File: src/rtl/axi_pkg.sv
// axi_pkg: AXI response codes and the AXI4-Lite master FSM state type.
package axi_pkg;

    localparam logic [1:0]  RESP_OKAY     = 2'b00;
    localparam logic [1:0]  RESP_SLVERR   = 2'b10;
    localparam logic [1:0]  RESP_DECERR   = 2'b11;

    // Read data reported when the watchdog abandons a transaction
    localparam logic [31:0] TIMEOUT_RDATA = 32'hDEADDEAD;

    typedef enum logic [2:0] {
        IDLE,
        WR_REQ,
        WR_RESP,
        RD_REQ,
        RD_DATA,
        RSP
    } axi_lite_mst_state_e;

endpackage

File: src/rtl/axi_lite_mst_watchdog.sv
// axi_lite_mst_watchdog: counts cycles spent waiting on the slave and flags
// expiry in the cycle whose edge would bring the count to LIMIT, so the
// master reaches its response state exactly LIMIT cycles after it starts
// waiting.
module axi_lite_mst_watchdog #(
    parameter int  LIMIT = 256,
    localparam int CW    = $clog2(LIMIT + 1)
) (
    input  logic clk,
    input  logic reset,
    input  logic clear,
    input  logic enable,
    output logic expired
);

    logic [CW-1:0] count;

    assign expired = enable && (count == CW'(LIMIT - 1));

    // Wait-cycle counter; restarts on every accepted command, saturates at expiry
    always_ff @(posedge clk) begin
        if (reset || clear) begin
            count <= '0;
        end else if (enable && !expired) begin
            count <= count + 1'b1;
        end
    end

endmodule

File: src/rtl/axi4_lite_master.sv
// axi4_lite_master: single-outstanding AXI4-Lite master. One command is taken
// on the cmd_* port, the AW/W/B or AR/R exchange is run, and the slave's
// response is held on rsp_* until consumed.
// Optional watchdog: define AXI_LITE_MASTER_TIMEOUT_EN.
module axi4_lite_master
    import axi_pkg::*;
#(
    parameter int  ADDR_WIDTH     = 32,
    parameter int  DATA_WIDTH     = 32,
    parameter int  TIMEOUT_CYCLES = 256,
    localparam int STRB_WIDTH     = DATA_WIDTH / 8
) (
    input  logic                  aclk,
    input  logic                  areset,
    // command / response side
    input  logic                  cmd_valid,
    output logic                  cmd_ready,
    input  logic                  cmd_write,
    input  logic [ADDR_WIDTH-1:0] cmd_addr,
    input  logic [DATA_WIDTH-1:0] cmd_wdata,
    input  logic [STRB_WIDTH-1:0] cmd_wstrb,
    output logic                  rsp_valid,
    input  logic                  rsp_ready,
    output logic [DATA_WIDTH-1:0] rsp_rdata,
    output logic [1:0]            rsp_resp,
    // AXI4-Lite write channels
    output logic [ADDR_WIDTH-1:0] awaddr,
    output logic [2:0]            awprot,
    output logic                  awvalid,
    input  logic                  awready,
    output logic [DATA_WIDTH-1:0] wdata,
    output logic [STRB_WIDTH-1:0] wstrb,
    output logic                  wvalid,
    input  logic                  wready,
    input  logic [1:0]            bresp,
    input  logic                  bvalid,
    output logic                  bready,
    // AXI4-Lite read channels
    output logic [ADDR_WIDTH-1:0] araddr,
    output logic [2:0]            arprot,
    output logic                  arvalid,
    input  logic                  arready,
    input  logic [DATA_WIDTH-1:0] rdata,
    input  logic [1:0]            rresp,
    input  logic                  rvalid,
    output logic                  rready
);

    axi_lite_mst_state_e   state;
    logic [ADDR_WIDTH-1:0] addr_q;
    logic [DATA_WIDTH-1:0] wdata_q;
    logic [STRB_WIDTH-1:0] wstrb_q;
    logic                  timeout;
    logic                  aw_done;
    logic                  w_done;

    // Captured command drives the AXI payload, so it is stable while valid is high
    assign awaddr = addr_q;
    assign araddr = addr_q;
    assign wdata  = wdata_q;
    assign wstrb  = wstrb_q;
    assign awprot = 3'b000;
    assign arprot = 3'b000;

    // A channel is finished once its valid has dropped or it handshakes now
    assign aw_done = !awvalid || awready;
    assign w_done  = !wvalid  || wready;

`ifdef AXI_LITE_MASTER_TIMEOUT_EN
    logic wd_clear;
    logic wd_enable;

    assign wd_clear  = cmd_valid && cmd_ready;
    assign wd_enable = (state == WR_REQ) || (state == WR_RESP) ||
                       (state == RD_REQ) || (state == RD_DATA);

    axi_lite_mst_watchdog #(
        .LIMIT (TIMEOUT_CYCLES)
    ) u_watchdog (
        .clk     (aclk),
        .reset   (areset),
        .clear   (wd_clear),
        .enable  (wd_enable),
        .expired (timeout)
    );
`else
    assign timeout = 1'b0;

    // No watchdog in this build: the limit is referenced only here
    if (TIMEOUT_CYCLES < 1) begin : g_timeout_unused
    end
`endif

    // Transaction FSM with registered handshake and response outputs
    always_ff @(posedge aclk) begin
        if (areset) begin
            state     <= IDLE;
            cmd_ready <= 1'b1;
            awvalid   <= 1'b0;
            wvalid    <= 1'b0;
            bready    <= 1'b0;
            arvalid   <= 1'b0;
            rready    <= 1'b0;
            rsp_valid <= 1'b0;
            rsp_rdata <= '0;
            rsp_resp  <= RESP_OKAY;
            addr_q    <= '0;
            wdata_q   <= '0;
            wstrb_q   <= '0;
        end else if (timeout) begin
            // Abandon the slave; anything it sends later is not looked at
            awvalid   <= 1'b0;
            wvalid    <= 1'b0;
            bready    <= 1'b0;
            arvalid   <= 1'b0;
            rready    <= 1'b0;
            rsp_valid <= 1'b1;
            rsp_resp  <= RESP_DECERR;
            rsp_rdata <= DATA_WIDTH'(TIMEOUT_RDATA);
            state     <= RSP;
        end else begin
            case (state)
                IDLE: begin
                    if (cmd_valid && cmd_ready) begin
                        cmd_ready <= 1'b0;
                        addr_q    <= cmd_addr;
                        wdata_q   <= cmd_wdata;
                        wstrb_q   <= cmd_wstrb;
                        if (cmd_write) begin
                            awvalid <= 1'b1;
                            wvalid  <= 1'b1;
                            state   <= WR_REQ;
                        end else begin
                            arvalid <= 1'b1;
                            state   <= RD_REQ;
                        end
                    end
                end
                WR_REQ: begin
                    if (awvalid && awready) awvalid <= 1'b0;
                    if (wvalid && wready)   wvalid  <= 1'b0;
                    if (aw_done && w_done) begin
                        bready <= 1'b1;
                        state  <= WR_RESP;
                    end
                end
                WR_RESP: begin
                    if (bvalid) begin
                        bready    <= 1'b0;
                        rsp_valid <= 1'b1;
                        rsp_resp  <= bresp;
                        rsp_rdata <= '0;
                        state     <= RSP;
                    end
                end
                RD_REQ: begin
                    if (arready) begin
                        arvalid <= 1'b0;
                        rready  <= 1'b1;
                        state   <= RD_DATA;
                    end
                end
                RD_DATA: begin
                    if (rvalid) begin
                        rready    <= 1'b0;
                        rsp_valid <= 1'b1;
                        rsp_resp  <= rresp;
                        rsp_rdata <= rdata;
                        state     <= RSP;
                    end
                end
                RSP: begin
                    if (rsp_ready) begin
                        rsp_valid <= 1'b0;
                        cmd_ready <= 1'b1;
                        state     <= IDLE;
                    end
                end
                default: state <= IDLE;
            endcase
        end
    end

endmodule

File: config.mk
export PLATFORM = ihp-sg13g2
export DESIGN_NAME = axi4_lite_master
export DESIGN_NICKNAME = d
export VERILOG_FILES = /design/src/rtl/axi_pkg.sv /design/src/rtl/axi_lite_mst_watchdog.sv /design/src/rtl/axi4_lite_master.sv
export SDC_FILE = /design/constraint.sdc
export NUM_CORES = 1
export LEC_CHECK = 0
export ABC_CLOCK_PERIOD_IN_PS = 2000
export BUFFER_PORTS_ARGS = -buffer_cell sg13g2_buf_4
export CAP_MARGIN = 20
export CORE_MARGIN = 20
export CORE_UTILIZATION = 52
export CTS_CLUSTER_SIZE = 6
export DETAILED_ROUTE_END_ITERATION = 6
export PLACE_DENSITY = 0.95
export SYNTH_ARGS = -nofsm -noshare
export SYNTH_HDL_FRONTEND = slang
export SYNTH_SLANG_ARGS = --single-unit
export TNS_END_PERCENT = 10
File: constraint.sdc
create_clock -name aclk -period 2 [get_ports aclk]
set_input_delay 0.5 -clock aclk [delete_from_list [all_inputs] [get_ports aclk]]
set_output_delay 0.5 -clock aclk [all_outputs]
set_load 0.1 [all_outputs]
After elaboration in Yosys (flattened, before gate mapping)
Index checks and enable logic that the tools add are counted.
W data, S select, Z words.

storage, ports and cells
  flip-flop bits (word level) = 112
  bits of input ports = 114

operators by class
  equality and inequality tests = 15
  muxes and demuxes = 37
  reduce and logical (&&, ||, !) cells = 26

operators with widths
  cell                  number
  $mux W32              2
  $pmux W32 S2          1
  $ne A2 B2 Y1 const B  10
  $mux W3               6
  $pmux W3 S6           1
  $mux W1               16
  $reduce_and A4 Y1     4
  $pmux W1 S2           6
  $reduce_and A3 Y1     4
  $reduce_bool A2 Y1    6
  $eq A3 B2 Y1 const B  2
  $eq A3 B3 Y1 const B  2
  $mux W2               3
  $reduce_and A6 Y1     1
  $logic_and A1 B1 Y1   4
  $pmux W2 S2           1
  $eq A3 B1 Y1 const B  1
  $logic_not A3 Y1      1
  $pmux W1 S3           1
  $reduce_bool A3 Y1    1
  $logic_not A1 Y1      2
  $logic_or A1 B1 Y1    2
  $reduce_and A2 Y1     1

Longest topological paths before layout
Gate-level depths: netlist (run 1).

  depth in word-level cells = 5
  mapped depth = 7

Worst setup path before layout (run 1)
Ideal clock, no wire load.

  path type = reg2out
  from = register addr_q[0] (netlist: araddr[0])
  to = output port awaddr[0]
  arrival = 0.870 ns
  setup slack = 0.630 ns
  cell stages (with the launch flop) = 2
  cells stage by stage = dfrbpq_1 -> buf_1

RTL lines
  element                 RTL line                 source
  start, declared         axi4_lite_master.sv:50   logic [ADDR_WIDTH-1:0] addr_q;
  start signal, assigned  axi4_lite_master.sv:126  addr_q <= cmd_addr;
  end, declared           axi4_lite_master.sv:27   output logic [ADDR_WIDTH-1:0] awaddr,

No word-level cell between the ends.

Worst setup path in the final report (run 1)
  from = register state[1]
  to = register rsp_rdata[23]

between the ends
  longest elaborated chain between the ends = 3

ends and longest elaborated chain
  element                                                              RTL line                 source
  start, declared                                                      axi4_lite_master.sv:49   axi_lite_mst_state_e state;
  start signal, assigned                                               axi4_lite_master.sv:97   state <= IDLE;
  start signal, assigned                                               axi4_lite_master.sv:120  state <= RSP;
  start signal, assigned                                               axi4_lite_master.sv:132  state <= WR_REQ;
  $eq A3 B3 Y1 or $eq A3 B2 Y1 (tied branches)                         axi4_lite_master.sv:122  case (state)
  $ne A2 B2 Y1 (no source line) or $reduce_bool A2 Y1 (tied branches)  -
  $reduce_and A3 Y1 (no source line)                                   -
  end signal, assigned                                                 axi4_lite_master.sv:119  rsp_rdata <= DATA_WIDTH'(TIMEOUT_RDATA);
  end signal, assigned                                                 axi4_lite_master.sv:168  rsp_rdata <= rdata;
  end, declared                                                        axi4_lite_master.sv:24   output logic [DATA_WIDTH-1:0] rsp_rdata,

Several ways; a longest one is shown, not always the timed one.
A chain may end at the register's enable or synchronous reset.

==> metrics.md, run 1 <==
| Metric | Value |
|---|---|
| Arr. time, crit path | `around 1.7 ns` |
| CP Capture Type | `flip-flop` |
| RD Place Congestion | `around 0.63` |
| WS Path Type | `flip-flop to flip-flop` |
| Hold Path Sink | `wdata[10]$_SDFFE_PP0P_` |
| Hold_ws | `roughly 0.3 ns` |
| Seq pwr share | `between 40% and 50%` |
| Die H | `173 µm` |
| TritonCTS buffer count | `17` |
| Multi-input logic area | `between 0.002 and 0.003 mm²` |
| P_int | `4.99 mW` |
| Share of layout cells above drive strength 1 | `between 30% and 40%` |
| Via count | `approximately 4700` |
| Wire per inst | `~28 µm` |
| Vias in the first global route | `between 4000 and 5000` |
| Initial antenna violation count | `0` |
| Area fraction in compound gates after synthesis | `13.3%` |
| Worst path max stage delay | `approximately 0.22 ns` |
| Crit-path cells | `buf_1 -> nand3b_1 -> a21o_1 -> buf_2 -> buf_1 -> buf_1 -> a22oi_1 -> nor2_1` |
| Rows | `34` |
| ANT nets after route | `0` |
| Tap Count | `0` |
| Die area | `around 0.03 mm²` |
| Simple-gate share of the synthesized area | `~17%` |
| MaxCap Viol Count | `0` |
| Synthesized area | `slightly above 0.009 mm²` |
| FILL cells | `~640` |
| Hold Startpoint | `wdata[10]$_SDFFE_PP0P_` |
| Most used cell, CP | `buf_1` |
| Reg2Reg Depth | `8` |
| Top area cells in the synthesized netlist | `dfrbpq_1 (59%), nand2_1 (11%), a21oi_1 (7.6%)` |
| FF+latch area | `about 0.0055 mm²` |
| Clk Latency, worst-skew pair | `0.34 ns` |
| Clock share of power | `13.9%` |
| Status | `complete, but fails checks` |
| First-pass GRT wire length | `around 38 mm` |
| Top cell type's share of synthesized area | `between 50% and 60%` |
| Least-Margin Pin Slew | `just under 0.3 ns` |
| Initial DRC Count | `around 350` |
| Post-Route Skew | `around 0.0040 ns` |
| I/O pin cnt | `between 200 and 300` |
| Drt first pass iters | `4` |
| Largest net degree at the start of global routing | `17` |
| Fin. Hold Viols | `0` |
| Max-fanout violation count | `1` |
| Data required, critical path | `roughly 2.2 ns` |
| Combinational family with the most area after synthesis | `simple AND/OR/NAND/NOR gates` |
| Diodes inserted | `0` |
| Post-layout minimum cycle time | `about 1.5 ns` |
| Longest Clk Path Bufs | `2` |
| Clk slew on worst S/H paths | `about 0.040 ns` |
| CTS resizes | `0` |
| DRC | `0` |
| Xor-xnor portion of the synthesized cell area | `0%` |
| Fin crit share | `around 73%` |
| Reg-to-Reg End | `rsp_rdata[23]$_SDFFE_PP0P_` |
| Cell chosen for the clock root | `buf_4` |
| Fin nets | `slightly above 1000` |
| Setup ws final | `0.530 ns` |
| Starting Density | `between 50% and 60%` |
| Mapped Avg Cell Area | `17.2 µm²` |
| Setup violators final | `0` |
| Worst-path fanout max | `8` |
| Die Wd | `173 µm` |
| Crit start category | `flip-flop` |
| Net Switching | `slightly above 3 mW` |
| Failing checks | `fanout limit` |
| Synth-to-Final Area Change | `49.0%` |
| Netlist cell types | `26` |
| H-Tree Level Count | `4` |
| Peak supply drop | `11.0 mV` |
| Count of buffers from port buffering | `roughly 250` |
| Pwr per Cell Area | `586 mW/mm²` |
| Critical Path Slowest Stage Cell | `dfrbpq_1` |
| Dpl ws | `between 0.3 and 0.4 ns` |
| Core ar. | `0.0171 mm²` |
| Hold bufs inserted after CTS | `0` |
| Post-synthesis cell count | `around 540` |
| Synth Register Bits | `between 100 and 150` |
| Mux cell area share after synthesis | `less than 1%` |
| Cell leakage power | `336 nW` |
| Max Slew Vio Count | `0` |
| Hold path depth | `2` |
| Min-Delay Path Class | `flip-flop to flip-flop` |
| Postcts setup bufs | `0` |
| RSZ-0062 raised after global routing | `false` |
| Reg2Reg Setup Slack | `approximately 0.53 ns` |
| Clk sinks | `112` |
| Seq/Total Area, Yosys | `about 59%` |
| Gr usage total | `between 10% and 20%` |
| CTS tree | `done` |
| Switching Share | `a little under two fifths` |
| Routed vias/inst | `about 5.2` |
| Combinational group share of total power | `about two fifths` |
| Syn. warnings | `1` |
| Grt total ovfl | `0` |
| FMAX | `0.680 GHz` |
| Origin of the critical flop-to-flop path | `state[1]$_SDFFE_PP0P_` |
| Post-synth top area cell | `dfrbpq_1` |
| DP HPWL | `21.7 mm` |
| Sum of negative setup slack | `0 ns` |
| Drt total wl | `roughly 25 mm` |
| Max_slew headroom | `around nine tenths` |
sequential cells by signal, indices dropped and copies added (netlist names):
signal	flops
cmd_ready	1
rsp_valid	1
wdata	32
wstrb	4
arvalid	1
rready	1
bready	1
state	3
rsp_resp	2
wvalid	1
awvalid	1
araddr	32
rsp_rdata	32
kinds of logic after synthesis:
| logic type | count (synthesis) |
|---|---|
| AOI/OAI and AO/OA | 125 |
| buffers and inverters | 86 |
| DFF | 112 |
| muxes | 1 |
| other | 2 |
| and+or+nand+nor | 209 |
cells in the mapped netlist, drive strengths merged:
library cell    n
nand2         145
tielo           1
a22oi          33
and3            1
nor4            1
a21o            5
inv             8
a21oi          77
nor2b           4
and2            3
nor2           40
mux2            1
dfrbpq        112
or2             1
nor3            3
o21ai           7
nand3b          4
tiehi           1
buf            78
a221oi          3
nand3           3
nand2b          4
worst max path at each step:
stage | from | end | slack (ns) | depth (start not counted)
6_report | state[1]$_SDFFE_PP0P_ | rsp_rdata[23]$_SDFFE_PP0P_ | 0.53 | 8
2_1_floorplan | araddr[0]$_SDFFE_PP0P_ | awaddr[0] | 0.63 | 1
4_1_cts | state[1]$_SDFFE_PP0P_ | rsp_rdata[23]$_SDFFE_PP0P_ | 0.53 | 8
5_1_grt | state[1]$_SDFFE_PP0P_ | rsp_rdata[23]$_SDFFE_PP0P_ | 0.41 | 8
3_5_place_dp | cmd_valid | wdata[20]$_SDFFE_PP0P_ | 0.34 | 7
3_3_place_gp | cmd_valid | wdata[24]$_SDFFE_PP0P_ | 0.47 | 7
layout by cell type, fill, tap and decap left out, drive strengths merged:
cell type and instances:
buf 332, nand2 145, dfrbpq 112, tiehi 112, a21oi 77, nor2 40, a22oi 33, inv 8
o21ai 7, tielo 6, a21o 5, nand3b 4, nor2b 4, nand2b 4, and2 3, nand3 3
nor3 3, a221oi 3, and3 1, or2 1, nor4 1, mux2 1
routing by layer:
layer / share of wire (%) / global-route usage, % / wire length [µm] / vias up
Metal1: - / - / - / 2449
Metal2: 53 / 29.9 / 13300 / 2146
Metal3: 43 / 16.8 / 10900 / 149
Metal4: 4.5 / 0.419 / 1150 / 2
Metal5: 0.095 / 0 / 24 / -
final cells by class:
| class | count | share of cell area [%] |
|---|---|---|
| tie | 118 | 6.23 |
| multi-input combinational | 335 | 20.6 |
| timing repair buffer | 315 | 30.1 |
| inverter | 8 | 0.317 |
| sequential | 112 | 39.9 |
| clock buffer | 17 | 2.85 |
power groups by stage:
stage / sequential [mW] / clock (mW) / combinational (mW)
4_1_cts: 3.70 / 1.14 / 3.24
5_1_grt: 3.72 / 1.21 / 3.39
3_3_place_gp: 3.71 / 0 / 3.14
2_1_floorplan: 4.80 / 0 / 1.37
3_5_place_dp: 3.73 / 0 / 3.22
6_report: 3.70 / 1.12 / 3.23
worst max-delay path, delay by kind of cell, from the launching register on:
kind | cells | cell delay, ns
simple gates | 2 | 0.18
compound gates | 2 | 0.30
buf+inv | 4 | 0.64
flops | 1 | 0.22
metrics by stage:
stage	cells	instance area, µm²	power [mW]	util (%)
after global routing	905	13700	8.32	80.4
after CTS	905	13700	8.07	80.4
after global placement	888	13400	6.85	78.1
after detailed placement	888	13400	6.95	78.1
final	905	13700	8.05	80.4
after floorplan	651	10100	6.17	-
Note: power is estimated with default switching activity, not from simulation.
==> run 2: changes to the inputs <==
Settings changed: ABC_CLOCK_PERIOD_IN_PS 2000 to 1340, CORE_UTILIZATION 52 to 43, PLACE_DENSITY 0.95 to 0.84.
Clock period 2 ns to 1.34 ns, I/O delays scaled along.
==> metrics.md, run 2 (synthesis results as in run 1) <==
| Metric | Value |
|---|---|
| Status | `complete, but fails checks` |
| Failing checks | `fanout limit` |
| CP Capture Type | `flip-flop` |
| CTS tree | `done` |
| RD Place Congestion | `0.602 (-5.1%)` |
| WS Path Type | `flip-flop to flip-flop` |
| Pwr per Cell Area | `918 mW/mm² (+57%)` |
| DP HPWL | `19.9 mm (-8.4%)` |
| TritonCTS buffer count | `17 (unchanged)` |
| Routed vias/inst | `4.86 (-7.4%)` |
| Final cell count without fillers | `909 (+0.44%)` |
| DRC | `0 (unchanged)` |
| FILL cells | `1039 (+63%)` |
| Net Switching | `4.63 mW (+51%)` |
| Least-Margin Pin Slew | `0.251 ns (-0.0459 ns)` |
| Post-Route Skew | `0.0134 ns (+0.00946 ns)` |
| Min-Delay Path Class | `input port to flip-flop` |
| Total power draw | `13.1 mW (+62%)` |
| Fin crit share | `87.9% (+14 points)` |
| Grt total ovfl | `0 (unchanged)` |
| Clk slew on worst S/H paths | `0.03 ns (about the same)` |
| Gr usage total | `8.92% (-2.5 points)` |
| Peak supply drop | `6.01 mV (-45%)` |
| Diodes inserted | `0 (unchanged)` |
| Core ar. | `0.0210 mm² (+23%)` |
| Via count | `4416 (-7.0%)` |
| Hold_ws | `0.205 ns (-0.0991 ns)` |
| Max_slew headroom | `90.0% (+1.8 points)` |
| Worst-path fanout max | `8 (unchanged)` |
| Wire per inst | `25.5 µm (-9.0%)` |
| Largest net degree at the start of global routing | `17 (unchanged)` |
| Die Wd | `186 µm (+7.7%)` |
| Worst setup path startpoint | `state[2]$_SDFFE_PP0P_` |
| Reg-to-Reg End | `rsp_rdata[6]$_SDFFE_PP0P_` |
| Starting Density | `44.0% (-10 points)` |
| I/O pin cnt | `261 (unchanged)` |
| Origin of the critical flop-to-flop path | `state[2]$_SDFFE_PP0P_` |
| Setup violators final | `0 (unchanged)` |
| Reg2Reg Depth | `6 (-2)` |
| H-Tree Level Count | `4 (unchanged)` |
| Synth-to-Final Area Change | `54.1%` |
| Share of layout cells above drive strength 1 | `31.6% (+1.1 points)` |
| ANT nets after route | `0 (unchanged)` |
| Dpl ws | `-0.0407 ns (-0.384 ns)` |
| Post-layout minimum cycle time | `1.18 ns (-0.292 ns)` |
| Drt total wl | `23.2 mm (-8.6%)` |
| Cell leakage power | `537 nW (+60%)` |
| Switching Share | `35.5% (-2.5 points)` |
| Max-fanout violation count | `1 (unchanged)` |
| Cell chosen for the clock root | `buf_8` |
| Initial DRC Count | `214 (-39%)` |
| Critical path destination | `rsp_rdata[6]$_SDFFE_PP0P_` |
| Crit start category | `flip-flop` |
| P_int | `8.42 mW (+69%)` |
| Area of placed instances | `0.0135 mm² (+0.79%)` |
| Max Slew Vio Count | `0 (unchanged)` |
| Multi-input logic area | `0.00284 mm² (+0.19%)` |
| Finished Cell Area | `0.0142 mm² (+3.4%)` |
| First-pass GRT wire length | `34.4 mm (-9.0%)` |
| Clock share of power | `20.6% (+6.7 points)` |
| Clk sinks | `112 (unchanged)` |
| Commonest non-fill, non-tap cell in the layout | `buf_4` |
| Dpl cells | `892 (+0.45%)` |
| MaxCap Viol Count | `0 (unchanged)` |
| Vias in the first global route | `4733 (-1.9%)` |
| Setup ws final | `0.162 ns (-0.368 ns)` |
| Tap Count | `0 (unchanged)` |
| Clk Latency, worst-skew pair | `0.30 ns (-0.04 ns)` |
| Arr. time, crit path | `1.34 ns (-0.34 ns)` |
| RSZ-0062 raised after global routing | `false` |
| Reg2Reg Setup Slack | `0.16 ns (-0.37 ns)` |
| Die area | `0.0348 mm² (+16%)` |
| Combinational group share of total power | `37.2% (-3.0 points)` |
| Seq pwr share | `42.2% (-3.7 points)` |
| Die H | `186 µm (+7.7%)` |
| Drt first pass iters | `5 (+1)` |
| Data required, critical path | `1.50 ns (-0.71 ns)` |
| Sum of negative setup slack | `0 ns (unchanged)` |
| Commonest non-fill, non-tap cells in the layout | `buf_4 (257), nand2_1 (145), dfrbpq_1 (112), tiehi (112), a21oi_1 (77)` |
| FF+latch area | `0.00549 mm² (unchanged)` |
| Fin. Hold Viols | `0 (unchanged)` |
| FMAX | `0.849 GHz (+25%)` |
| Rows | `38 (+12%)` |
| Initial antenna violation count | `0 (unchanged)` |
| Final core utilization | `67.8% (-13 points)` |
| Count of buffers from port buffering | `254 (unchanged)` |
| Longest Clk Path Bufs | `2 (unchanged)` |
| Fin nets | `1025 (+0.39%)` |
| Postcts setup bufs | `0 (unchanged)` |
-- run 2: changes by cell type in the layout (fill, tap and decap cells not counted), sizes merged --
cell  previous run  this run
buf            332       336
-- run 2: repair_timing --
action | in CTS | in global routing
setup endpoints to repair | 0 | 10
resized for setup | 0 | 2
hold endpoints to repair | 0 | 0
hold buffers | 0 | 0
-- run 2: how the worst min path moves through the flow --
stage	startpoint	endpoint	slack, ns	depth (start not counted)
2_1_floorplan	state[0]$_SDFFE_PP0P_	bready$_SDFFE_PP0P_	0.42	4
3_3_place_gp	rsp_resp[0]$_SDFFE_PP0P_	rsp_resp[0]$_SDFFE_PP0P_	0.29	2
3_5_place_dp	wstrb[1]$_SDFFE_PP0P_	wstrb[1]$_SDFFE_PP0P_	0.29	2
4_1_cts	cmd_addr[31]	araddr[31]$_SDFFE_PP0P_	0.19	3
5_1_grt	cmd_addr[16]	araddr[16]$_SDFFE_PP0P_	0.17	3
6_report	cmd_addr[19]	araddr[19]$_SDFFE_PP0P_	0.21	3
-- run 2: power groups by stage --
stage	clock network (mW)	logic [mW]	registers, mW
global placement	0	4.81	5.54
global route	2.86	5.10	5.56
finish	2.69	4.85	5.51
detailed placement	0	4.86	5.56
CTS	2.75	4.88	5.52
floorplan	0	2.05	7.16
-- run 2: layout make-up --
class	count	share of cell area (%)
multi-input cells	335	20.0
flip-flops and latches	112	38.6
inverters	8	0.306
repair buffers	319	29.8
tie cells	118	6.03
clock buffers	17	5.27
-- run 2: critical path, stage by stage, from the launching register on --
cell and delay, ns:
dfrbpq_1 0.23, nor2b_2 0.18, and2_2 0.21, buf_8 0.10
buf_1 0.16, a22oi_1 0.10, nor2_1 0.06
-- run 2: per-layer routing --
metal | up-vias | GRT usage, % | routed length [µm]
Metal5 | - | 0 | 0
Metal3 | 31 | 14.3 | 10300
Metal2 | 1935 | 22.3 | 12600
Metal1 | 2450 | - | -
Metal4 | 0 | 0 | 259
==> run 3: changes to the inputs <==
Settings changed: ABC_AREA from default to 1, CORE_ASPECT_RATIO from default to 1.2, CORE_UTILIZATION 43 to 44, PLACE_DENSITY 0.84 to 0.85.
==> metrics.md, run 3 <==
| Metric | Value |
|---|---|
| TritonCTS buffer count | `17 (unchanged)` |
| Clk slew on worst S/H paths | `0.03 ns (about the same)` |
| Commonest non-fill, non-tap cells in the layout | `buf_4 (258), dfrbpq_1 (112), tiehi (112)` |
| Dominant synthesized flop cell | `dfrbpq_1` |
| Via count | `4647 (+5.2%)` |
| Drt first pass iters | `4 (-1)` |
| Post-synth top area cell | `dfrbpq_1` |
| Finished Cell Area | `0.0148 mm² (+4.0%)` |
| Least-Margin Pin Slew | `0.245 ns (-0.00623 ns)` |
| Worst path max stage delay | `0.25 ns (+0.02 ns)` |
| Most used cell, CP | `nor2_2` |
| Final core utilization | `69.3% (+1.4 points)` |
| Max_slew headroom | `90.2% (+0.25 points)` |
| Peak supply drop | `14.4 mV (+140%)` |
| FMAX | `0.828 GHz (-2.4%)` |
| WS Path Type | `flip-flop to flip-flop` |
| Grt total ovfl | `0 (unchanged)` |
| Status | `complete, but fails checks` |
| Count of buffers from port buffering | `254 (unchanged)` |
| Die H | `202 µm (+8.2%)` |
| Longest Clk Path Bufs | `2 (unchanged)` |
| Clk Latency, worst-skew pair | `0.29 ns (about the same)` |
| Pwr per Cell Area | `1050 mW/mm² (+14%)` |
| Top cell type's share of synthesized area | `57.2% (-2.3 points)` |
| Critical Path Slowest Stage Cell | `dfrbpq_1` |
| Cell chosen for the clock root | `buf_8` |
| Vias in the first global route | `4972 (+5.0%)` |
| Synth-to-Final Area Change | `54.1% (about the same)` |
| Post-synthesis cell count | `578 (+8.0%)` |
| Seq pwr share | `38.8% (-3.4 points)` |
| Net Switching | `6.28 mW (+36%)` |
| Cell leakage power | `542 nW (+1.1%)` |
| Routed vias/inst | `4.81 (-0.98%)` |
| Worst-path fanout max | `8 (unchanged)` |
| H-Tree Level Count | `4 (unchanged)` |
| Xor-xnor portion of the synthesized cell area | `0% (unchanged)` |
| Mux cell area share after synthesis | `0% (-0.20 points)` |
| Die area | `0.0353 mm² (+1.4%)` |
| Crit start category | `flip-flop` |
| Switching Share | `40.5% (+5.1 points)` |
| ANT nets after route | `0 (unchanged)` |
| Netlist cell types | `25 (-3.8%)` |
| Data required, critical path | `1.51 ns (about the same)` |
| Hold_ws | `0.183 ns (-0.0219 ns)` |
| CP Capture Type | `flip-flop` |
| Initial antenna violation count | `0 (unchanged)` |
| Failing checks | `fanout limit` |
| Simple-gate share of the synthesized area | `10.8% (-6.4 points)` |
| Clock share of power | `17.5% (-3.1 points)` |
| Sum of negative setup slack | `0 ns (unchanged)` |
| Share of layout cells above drive strength 1 | `37.0% (+5.4 points)` |
| Combinational family with the most area after synthesis | `compound AO/OA/AOI/OAI gates` |
| Max Slew Vio Count | `0 (unchanged)` |
| MaxCap Viol Count | `0 (unchanged)` |
| Post-layout minimum cycle time | `1.21 ns (+0.0292 ns)` |
| Setup violators final | `0 (unchanged)` |
| Rows | `42 (+11%)` |
| Tap Count | `0 (unchanged)` |
| Seq/Total Area, Yosys | `57.2% (-2.3 points)` |
| Core ar. | `0.0213 mm² (+1.8%)` |
| Commonest non-fill, non-tap cell in the layout | `buf_4` |
| Arr. time, crit path | `1.37 ns (+0.03 ns)` |
| Most frequent cell after synthesis | `dfrbpq_1` |
| Mapped Avg Cell Area | `16.6 µm² (-3.8%)` |
| CP delay by family, top | `simple AND/OR/NAND/NOR gates` |
| Wire per inst | `24.8 µm (-2.7%)` |
| Synth cell count leaders | `dfrbpq_1 (112), inv_1 (86), a21oi_1 (81)` |
| Diodes inserted | `0 (unchanged)` |
| Area fraction in compound gates after synthesis | `19.5% (+6.2 points)` |
| First-pass GRT wire length | `36.6 mm (+6.5%)` |
| Hold bufs inserted after CTS | `0 (unchanged)` |
| Starting Density | `44.9% (+0.93 points)` |
| P_int | `9.21 mW (+9.3%)` |
| Area of placed instances | `0.0140 mm² (+4.2%)` |
| Clk sinks | `112 (unchanged)` |
| Synth Register Bits | `112 (unchanged)` |
| CTS resizes | `0 (unchanged)` |
| Top area cells in the synthesized netlist | `dfrbpq_1 (57%), a21oi_1 (7.7%), o21ai_1 (6.9%)` |
| Fin crit share | `90.1% (+2.2 points)` |
| Fin. Hold Viols | `0 (unchanged)` |
| Syn. warnings | `1 (unchanged)` |
| DP HPWL | `20.5 mm (+3.2%)` |
| Gr usage total | `9.30% (+0.39 points)` |
| Post-Route Skew | `0.00372 ns (-0.00970 ns)` |
| WP buf/inv | `1 (-1)` |
| Drt total wl | `24.0 mm (+3.4%)` |
| RD Place Congestion | `0.588 (-2.3%)` |
| DRC | `0 (unchanged)` |
| Total power draw | `15.5 mW (+19%)` |
| Max-fanout violation count | `1 (unchanged)` |
| Fin nets | `1082 (+5.6%)` |
| Die Wd | `175 µm (-6.3%)` |
| I/O pin cnt | `261 (unchanged)` |
| Initial DRC Count | `211 (-1.4%)` |
| Largest net degree at the start of global routing | `17 (unchanged)` |
| CTS tree | `done` |
| RSZ-0062 raised after global routing | `false` |
| Combinational group share of total power | `43.7% (+6.5 points)` |
| Crit-path cells | `nor2_2 -> nand2_2 -> nor2_2 -> buf_1 -> nand2_1 -> a21oi_2` |
| Postcts setup bufs | `0 (unchanged)` |
| Synthesized area | `0.00959 mm² (+4.0%)` |
| Min-Delay Path Class | `input port to flip-flop` |
run 3: cell types whose count changed after synthesis, moves of 30 or more:
cell and change:
a21oi_2 +30, o21ai_1 +66, a22oi_1 -31, nand2_2 +33, nand2_1 -92, inv_1 +78
run 3: kinds of logic (layout without fill, tap and decap cells):
kind of cell | Yosys count | after routing
AOI/OAI and AO/OA | 187 | 187
buffers and inverters | 160 | 432
and+or+nand+nor | 117 | 117
DFF | 112 | 112
other | 2 | 118
run 3: per-stage QoR:
step           instances  setup slack (ns)
6_report             966             0.133
5_1_grt              966            0.0203
2_1_floorplan        694             0.135
3_3_place_gp         948             0.113
3_5_place_dp         949           -0.0434
4_1_cts              966             0.129
run 3: cell type report:
cell class	count	area, µm²
inverter	87	479
tie	118	856
clock buffer	17	749
multi-input combinational	304	2900
timing repair buffer	328	4310
sequential	112	5490
fill	972	6560
run 3: final timing paths:
| check | slack (ns) | to | start | depth (start not counted) |
|---|---|---|---|---|
| min reg2reg | 0.29 | wdata[1]$_SDFFE_PP0P_ | wdata[1]$_SDFFE_PP0P_ | 2 |
| max reg2reg | 0.13 | rsp_rdata[26]$_SDFFE_PP0P_ | state[0]$_SDFFE_PP0P_ | 6 |
| min | 0.18 | rsp_rdata[7]$_SDFFE_PP0P_ | areset | 2 |
| max | 0.13 | rsp_rdata[26]$_SDFFE_PP0P_ | state[0]$_SDFFE_PP0P_ | 6 |
run 3: worst reg2reg max path, delay by kind of cell (launching register included):
family                 cells  stage delay [ns]
and+or+nand+nor            4             0.54
buffers and inverters      1             0.20
AOI/OAI and AO/OA          1             0.08
DFF                        1             0.25
run 3: power groups by stage:
stage / clock network [mW] / registers (mW) / logic, mW
after floorplan: 0 / 8.46 / 2.60
after global placement: 0 / 6.03 / 6.70
after detailed placement: 0 / 6.06 / 6.77
after CTS: 2.76 / 6.02 / 6.80
after global routing: 2.87 / 6.09 / 7.09
final: 2.71 / 6.01 / 6.77
run 3: routing by layer:
metal / GRT usage [%] / routed length, µm
Metal2: 24.7 / 13700
Metal3: 13.8 / 9950
Metal4: 0 / 322
Metal5: 0 / 16
